File: src/rtl/color_pkg.sv
// Shared types for the colour sequencer: hue segment encoding, channel indices
// and the segment stepping helper.
package color_pkg;

    typedef enum logic [2:0] {
        SEG_RY = 3'd0,
        SEG_YG = 3'd1,
        SEG_GC = 3'd2,
        SEG_CB = 3'd3,
        SEG_BM = 3'd4,
        SEG_MR = 3'd5
    } seg_e;

    localparam int RED   = 0;
    localparam int GREEN = 1;
    localparam int BLUE  = 2;

    function automatic seg_e seg_step(seg_e s, logic rev);
        if (rev) return (s == SEG_RY) ? SEG_MR : seg_e'(s - 3'd1);
        else     return (s == SEG_MR) ? SEG_RY : seg_e'(s + 3'd1);
    endfunction

endpackage

File: src/rtl/color_sequencer_tick_gen.sv
// Tick prescaler: counts 0..c_TICK_CYCLES-1 and pulses tick on the terminal
// count; hold freezes the count and masks the tick.
module tick_gen #(
    parameter int c_TICK_CYCLES = 20000
) (
    input  logic clk,
    input  logic rst,
    input  logic hold,
    output logic tick
);

    localparam int CW = (c_TICK_CYCLES > 1) ? $clog2(c_TICK_CYCLES) : 1;
    localparam logic [CW-1:0] LAST = CW'(c_TICK_CYCLES - 1);

    logic [CW-1:0] count;

    assign tick = !hold && (count == LAST);

    always_ff @(posedge clk or posedge rst) begin
        if (rst) begin
            count <= '0;
        end else if (!hold) begin
            count <= (count == LAST) ? '0 : count + CW'(1);
        end
    end

endmodule

File: src/rtl/color_sequencer.sv
// Hue-wheel sequencer producing registered R/G/B duty values for PWM stages.
// Define COLOR_SEQ_REVERSE_EN to add the dir input for reverse rotation.
//
// segment | meaning
// SEG_RY  | red full, green rising   (red -> yellow)
// SEG_YG  | green full, red falling  (yellow -> green)
// SEG_GC  | green full, blue rising  (green -> cyan)
// SEG_CB  | blue full, green falling (cyan -> blue)
// SEG_BM  | blue full, red rising    (blue -> magenta)
// SEG_MR  | red full, blue falling   (magenta -> red)
module color_sequencer
    import color_pkg::*;
#(
    parameter  int c_PWM_INTERVAL = 1200,
    parameter  int c_STEP         = 12,
    parameter  int c_TICK_CYCLES  = 20000,
    localparam int DW             = $clog2(c_PWM_INTERVAL)
) (
    input  logic          clk,
    input  logic          rst,
    input  logic          hold,
`ifdef COLOR_SEQ_REVERSE_EN
    input  logic          dir,
`endif
    output logic [DW-1:0] red_duty,
    output logic [DW-1:0] green_duty,
    output logic [DW-1:0] blue_duty,
    output logic          duty_strobe,
    output logic [2:0]    segment
);

    localparam logic [DW-1:0] MAX  = DW'(c_PWM_INTERVAL - 1);
    localparam logic [DW-1:0] STEP = DW'(c_STEP);

    logic          tick;
    logic          rev;
    logic          pending;
    seg_e          seg;
    logic [DW-1:0] ramp;
    logic [DW:0]   sum;
    logic [DW-1:0] up;
    logic [DW-1:0] dn;
    logic [DW-1:0] duty_next [3];

    tick_gen #(.c_TICK_CYCLES(c_TICK_CYCLES)) u_tick_gen (
        .clk  (clk),
        .rst  (rst),
        .hold (hold),
        .tick (tick)
    );

`ifdef COLOR_SEQ_REVERSE_EN
    assign rev = dir;
`else
    assign rev = 1'b0;
`endif

    // One extra bit so the forward sum cannot wrap before the clamp.
    assign sum     = {1'b0, ramp} + {1'b0, STEP};
    assign segment = seg;

    always_ff @(posedge clk or posedge rst) begin
        if (rst) begin
            seg     <= SEG_RY;
            ramp    <= '0;
            pending <= 1'b0;
        end else begin
            pending <= tick && (seg <= SEG_MR);
            if (seg > SEG_MR) begin
                seg  <= SEG_RY;
                ramp <= '0;
            end else if (tick) begin
                if (!rev) begin
                    if (ramp == MAX) begin
                        ramp <= '0;
                        seg  <= seg_step(seg, 1'b0);
                    end else if (sum > {1'b0, MAX}) begin
                        ramp <= MAX;
                    end else begin
                        ramp <= sum[DW-1:0];
                    end
                end else begin
                    if (ramp == '0) begin
                        ramp <= MAX;
                        seg  <= seg_step(seg, 1'b1);
                    end else if (ramp < STEP) begin
                        ramp <= '0;
                    end else begin
                        ramp <= ramp - STEP;
                    end
                end
            end
        end
    end

    assign up = ramp;
    assign dn = MAX - ramp;

    always_comb begin
        duty_next[RED]   = MAX;
        duty_next[GREEN] = '0;
        duty_next[BLUE]  = '0;
        case (seg)
            SEG_RY: begin duty_next[RED] = MAX; duty_next[GREEN] = up;  end
            SEG_YG: begin duty_next[RED] = dn;  duty_next[GREEN] = MAX; end
            SEG_GC: begin duty_next[RED] = '0;  duty_next[GREEN] = MAX; duty_next[BLUE] = up;  end
            SEG_CB: begin duty_next[RED] = '0;  duty_next[GREEN] = dn;  duty_next[BLUE] = MAX; end
            SEG_BM: begin duty_next[RED] = up;  duty_next[BLUE]  = MAX; end
            SEG_MR: begin duty_next[RED] = MAX; duty_next[BLUE]  = dn;  end
            default: ;
        endcase
    end

    always_ff @(posedge clk or posedge rst) begin
        if (rst) begin
            red_duty    <= MAX;
            green_duty  <= '0;
            blue_duty   <= '0;
            duty_strobe <= 1'b0;
        end else begin
            duty_strobe <= pending;
            if (pending) begin
                red_duty   <= duty_next[RED];
                green_duty <= duty_next[GREEN];
                blue_duty  <= duty_next[BLUE];
            end
        end
    end

endmodule

File: config.mk
export PLATFORM = ihp-sg13g2
export DESIGN_NAME = color_sequencer
export DESIGN_NICKNAME = d
export VERILOG_FILES = /design/src/rtl/color_pkg.sv /design/src/rtl/color_sequencer_tick_gen.sv /design/src/rtl/color_sequencer.sv
export SDC_FILE = /design/constraint.sdc
export NUM_CORES = 1
export LEC_CHECK = 0
export ABC_CLOCK_PERIOD_IN_PS = 2200
export BUFFER_PORTS_ARGS = -buffer_cell sg13g2_buf_2
export CORE_MARGIN = 20
export CORE_UTILIZATION = 55
export CTS_BUF_LIST = sg13g2_buf_4
export DETAILED_ROUTE_END_ITERATION = 10
export PLACE_DENSITY = 0.78
export SYNTH_ARGS = -nofsm -noshare
export SYNTH_HDL_FRONTEND = slang
export SYNTH_SLANG_ARGS = --single-unit
File: constraint.sdc
create_clock -name clk -period 2.2 [get_ports clk]
set_input_delay 0.44 -clock clk [delete_from_list [all_inputs] [get_ports clk]]
set_output_delay 0.44 -clock clk [all_outputs]
set_load 0.02 [all_outputs]
==> flow_summary.toml, run 1 <==
[logic_synthesis]
postSynthCellCount = 372
synth.avg_cell_area_sq_um = 16.0
synth_fp_nets = 375
synthFlopType = "dfrbpq_1"
synth.distinct_cells = 38
yosysWarningCount = 1
ys_seq_area_frac = 0.495
syn_area_sq_mm = 0.00593
ys_ff_latch = 60

[critical_path]
cp_data_required_time_ns = 2.32
cp-startpoint = "ramp[4]"
rr_startpoint = "ramp[4]"
regToRegSetupSlack_ns = 0.73
r2r-end = "ramp[7]"
cp-end-kind = "flip-flop"
worstSetupStartpointType = "flip-flop"
critical_path.endpoint = "ramp[7]"
criticalPathCategory = "reg2reg"
reg2reg_depth = 6
cp.arrival_ns = 1.59
path_max_fanout = 8

[placed_design]
port_buffers = 39
place_ws_ns = 0.606
gp_routability_congestion = 0.459
post-dp-hpwl_mm = 8.75

[detailed_routing]
wl_metal4_um = 682
wl_metal2_mm = 5.96
drtIter0Drc = 269
wl_mm = 11.1
top_layer_used = "Metal5"
drt-pass1-iter-count = 5
viasPerCell = 6.52
wl_metal3_mm = 4.45
ant_nets = 0
drc = 0
vias = 2897
wire_per_inst_um = 25.1

[min_path]
hold_class = "reg2reg"

[sta]
finalSetupViolCount = 0
hold_viol_final = 0
rsz0062_at_grt = "no"
skew_ns = 0.00851
tightest_slew_ns = 0.314
tns_ns = 0
max_clock_freq_mhz = 681
finalWorstSetupSlack_ns = 0.732
slew_violations = 0
min_period_ns = 1.47
relSlewSlack = 0.875
fanout_violations = 1
period_share = 0.667

[floorplanning]
die_h_um = 144
taps = 0
fp.coreArea_sq_mm = 0.0102
row_count = 26
die_area_sq_mm = 0.0207
io_pins = 40
start_util = 0.582
die_x_um = 144

[grt]
grt_antenna_before_repair = 0
grt_pass1_wl_mm = 17.6
overflow = 0
grt_pass1_vias = 2793
grt_start_max_net_pins = 17
grt_usage = 0.0764

[cts]
clk_pin_slew_ns = 0.04
clockRootBuffer = "buf_4"
cts_buffers = 17
clkLatencyLatePin_ns = 0.28
tritoncts = "done"
ctsHoldBuffers = 0
clock_sinks = 60
htreeDepth = 4
clockBufferDepth = 2
postCtsSetupBuffers = 0
cts_repair_resize_count = 0

[finish]
diodes = 0
layout-drive-gt1-share = 0.160
syn2layout_area_growth_pct = 11.3
fin_nets = 445

[pwr]
ir_worst_vdd_mv = 4.00
cellLeakagePower_nw = 259
power.density_mw_per_mm2 = 334

[flow_run]
max_cap_viol_count = 0

[status]
violations = "max-fanout violations"
status = "finished with violations"
## how the worst min path moves through the flow
stage | startpoint | endpoint | slack, ns | cells after the start
after floorplan | pending | duty_strobe | 0.19 | 0
after global routing | green_duty[8] | green_duty[8] | 0.31 | 2
after global placement | red_duty[4] | red_duty[4] | 0.28 | 2
after detailed placement | red_duty[4] | red_duty[4] | 0.28 | 2
after CTS | red_duty[4] | red_duty[4] | 0.29 | 2
final | u_tick_gen.count[2] | u_tick_gen.count[2] | 0.29 | 1
## synthesized netlist by cell type (2+ instances only)
| master | number | share of area |
|---|---|---|
| buf_2 | 6 | 0.0092 |
| and2_1 | 7 | 0.011 |
| mux2_1 | 6 | 0.018 |
| nor4_1 | 5 | 0.0092 |
| xor2_1 | 5 | 0.012 |
| or2_1 | 8 | 0.012 |
| nor3_1 | 9 | 0.014 |
| nand2_1 | 20 | 0.024 |
| inv_1 | 19 | 0.017 |
| nand2_2 | 2 | 0.0037 |
| a21oi_1 | 42 | 0.064 |
| o21ai_1 | 32 | 0.049 |
| a221oi_1 | 7 | 0.017 |
| nand3b_1 | 4 | 0.0086 |
| buf_4 | 2 | 0.0049 |
| a22oi_1 | 10 | 0.018 |
| nand3_1 | 8 | 0.012 |
| a21o_1 | 8 | 0.017 |
| buf_1 | 19 | 0.023 |
| xnor2_1 | 15 | 0.037 |
| nor2_1 | 43 | 0.053 |
| nor2b_1 | 6 | 0.0092 |
| and3_1 | 3 | 0.0064 |
| dfrbpq_1 | 60 | 0.50 |
| nor2_2 | 3 | 0.0055 |
| nand4_1 | 8 | 0.015 |
| nand2b_1 | 4 | 0.0061 |
## logic make-up after synthesis
group	Yosys count	share of synthesized area
AND/OR/NAND/NOR	138	0.209
AO/OA/AOI/OAI	100	0.168
flip-flops	60	0.495
buffers and inverters	48	0.0599
XOR/XNOR	20	0.0489
multiplexers	6	0.0183
## final cells by class
cell class                      instances  area (sq um)
Fill cell                             506          3580
Timing Repair Buffer                   79           648
Sequential cell                        60          2940
Clock buffer                           17           247
Clock inverter                          4          21.8
Multi-Input combinational cell        264          2640
Inverter                               20           111
## critical path, cell delays in order (launching register included)
cell and delay [ns]:
dfrbpq_1 0.27, buf_1 0.21, inv_1 0.13, a21oi_1 0.23, nor2_2 0.15, a21o_1 0.15
a221oi_1 0.18
## layer usage
metal	vias to the layer above	global-route usage
Metal3	113	0.110
Metal4	5	0.00776
Metal2	1307	0.199
Metal5	-	0
Metal1	1472	-
## cells in the final DEF, fill, tap and decap left out, drive strengths merged, types with 10 or more instances in the layout
cell,count
a22oi,10
a21oi,43
nand2,22
inv,24
o21ai,32
xnor2,15
nor2,46
dfrbpq,60
buf,96
nor3,10
## stage by stage
stage / total power, mW / instance area [sq um] / utilization / hold slack (ns) / cells
after floorplan: 1.66 / 5930 / - / 0.191 / 372
after global placement: 1.68 / 6340 / 0.622 / 0.280 / 423
after detailed placement: 1.69 / 6340 / 0.622 / 0.282 / 423
after CTS: 2.22 / 6610 / 0.648 / 0.295 / 444
after global routing: 2.28 / 6610 / 0.648 / 0.311 / 444
final: 2.21 / 6610 / 0.648 / 0.293 / 444
## report_power, final
group | internal [mW] | switching [mW]
Sequential | 1.55 | 0.0350
Combinational | 0.0402 | 0.0503
Clock | 0.285 | 0.251
## state kept, by name (all words and copies together) (netlist names)
name and cells:
pending 1, blue_duty 10, u_tick_gen.count 15, green_duty 10, ramp 10, red_duty 10, segment 3, duty_strobe 1
Power figures use the tool's default switching activity.
==> run 2, diff against run 1 <==
ABC_CLOCK_PERIOD_IN_PS = 1380   (was 2200)
clock period = 1.38 ns   (was 2.2 ns; I/O delays follow)
==> run 2 against run 1 <==
The run still ends with max-fanout violations unresolved. Register-to-register slack worse by 0.62 ns. Via count rose by 4.0%. Sequential power rose by 59%. Sequential share of layout area fell by 0.69 points. Utilization grew 1.0 points. Critical path type unchanged. Largest cell class unchanged.
==> flow_summary.toml, run 2 (same netlist as run 1, synthesis figures left out) <==
[sta]
slew_violations = 0
whs_ns = 0.186
tns_ns = 0
period_share = 0.922
tightest_slew_ns = 0.289
finalSetupViolCount = 0
fanout_violations = 1
max_clock_freq_mhz = 786
finalWorstSetupSlack_ns = 0.107
hold_viol_final = 0
rsz0062_at_grt = "no"
skew_ns = 0.00589
min_period_ns = 1.27
relSlewSlack = 0.885

[critical_path]
regToRegSetupSlack_ns = 0.11
r2r-end = "segment[2]"
criticalPathCategory = "reg2reg"
cp-end-kind = "flip-flop"
worstSetupStartpointType = "flip-flop"
cp_data_required_time_ns = 1.54
rr_startpoint = "ramp[5]"
cp.arrival_ns = 1.43
path_max_fanout = 6
reg2reg_depth = 5

[cts]
ctsHoldBuffers = 0
cts_repair_resize_count = 0
clk_pin_slew_ns = 0.04
htreeDepth = 4
postCtsSetupBuffers = 0
tritoncts = "done"
cts_buffers = 17
clkLatencyLatePin_ns = 0.28
clockRootBuffer = "buf_4"
clock_sinks = 60
clockBufferDepth = 2

[placed_design]
placed_cell_area_sq_mm = 0.00644
dp.cells = 435
place_ws_ns = 0.0789
port_buffers = 39
gp_routability_congestion = 0.476
post-dp-hpwl_mm = 8.91

[min_path]
min_to = "u_tick_gen.count[0]"
holdPathStages = 2
min_from = "hold"
hold_class = "in2reg"

[finish]
largest_reg_flops = 15
utilization = 0.658
diodes = 0
layout_common_cells = "60 x dfrbpq_1, 50 x buf_1, 43 x nor2_1"
instances_no_fill = 456
regMostFlops = "u_tick_gen.count"
fin_nets = 457
syn2layout_area_growth_pct = 13.1
layout-drive-gt1-share = 0.158
final_area_sq_mm = 0.00671
final_common_cell = "dfrbpq_1"

[floorplanning]
start_util = 0.582
taps = 0
die_x_um = 144
row_count = 26
fp.coreArea_sq_mm = 0.0102
die_area_sq_mm = 0.0207
die_h_um = 144
io_pins = 40

[detailed_routing]
wl_mm = 11.6
drc = 0
drt-pass1-iter-count = 4
vias = 3013
drtIter0Drc = 168
wire_per_inst_um = 25.4
viasPerCell = 6.61
ant_nets = 0

[grt]
grt_pass1_vias = 2908
use_metal2 = 0.210
grt_start_max_net_pins = 17
grt_antenna_before_repair = 0
grt_pass1_wl_mm = 18.2
grt-busiest-layer = "Metal2"
grt_usage = 0.0799
metal3_usage = 0.117
use_metal4 = 0.00388
overflow = 0

[pwr]
power.internal_mw = 2.99
clkPwrFrac = 0.245
ir_worst_vdd_mv = 7.58
p_sw_frac = 0.157
fin_total_pwr_mw = 3.54
cellLeakagePower_nw = 251
p_switching_mw = 0.555
combPwrFrac = 0.043
power.density_mw_per_mm2 = 528
seqPwrFrac = 0.712

[status]
status = "finished with violations"
violations = "max-fanout violations"

[flow_run]
max_cap_viol_count = 0
==> run 2: area by class of cell <==
type / count / area [sq um]
Fill cell: 511 / 3480
Sequential cell: 60 / 2940
Multi-Input combinational cell: 264 / 2640
Timing Repair Buffer: 91 / 749
Clock buffer: 17 / 247
Inverter: 20 / 112
Clock inverter: 4 / 21.8
==> run 2: per-layer routing <==
layer | part of all wire | wire (um) | up-vias
Metal5 | 0.0042 | 49 | -
Metal4 | 0.057 | 661 | 7
Metal3 | 0.41 | 4760 | 112
Metal2 | 0.53 | 6120 | 1389
Metal1 | - | - | 1505
==> run 2: how the worst max path moves through the flow <==
| stage | from | end | slack [ns] | depth (start not counted) |
|---|---|---|---|---|
| after floorplan | hold | u_tick_gen.count[14] | 0.20 | 5 |
| after global placement | hold | u_tick_gen.count[14] | 0.11 | 7 |
| after detailed placement | hold | u_tick_gen.count[14] | 0.08 | 7 |
| after CTS | ramp[5] | segment[2] | 0.12 | 5 |
| after global routing | ramp[5] | segment[2] | 0.04 | 5 |
| final | ramp[5] | segment[2] | 0.11 | 5 |
==> run 2: worst max-delay path, stage by stage, from the launching register on <==
cell,delay (ns)
dfrbpq_1,0.24
nand3_1,0.16
or4_1,0.33
inv_2,0.07
nand3_1,0.16
mux2_1,0.18
==> run 2: power groups by stage <==
| stage | Combinational (mW) | Clock, mW | Sequential [mW] |
|---|---|---|---|
| after floorplan | 0.112 | 0 | 2.54 |
| after global placement | 0.146 | 0 | 2.55 |
| after detailed placement | 0.147 | 0 | 2.55 |
| after CTS | 0.152 | 0.883 | 2.52 |
| after global routing | 0.169 | 0.961 | 2.53 |
| final | 0.151 | 0.868 | 2.52 |
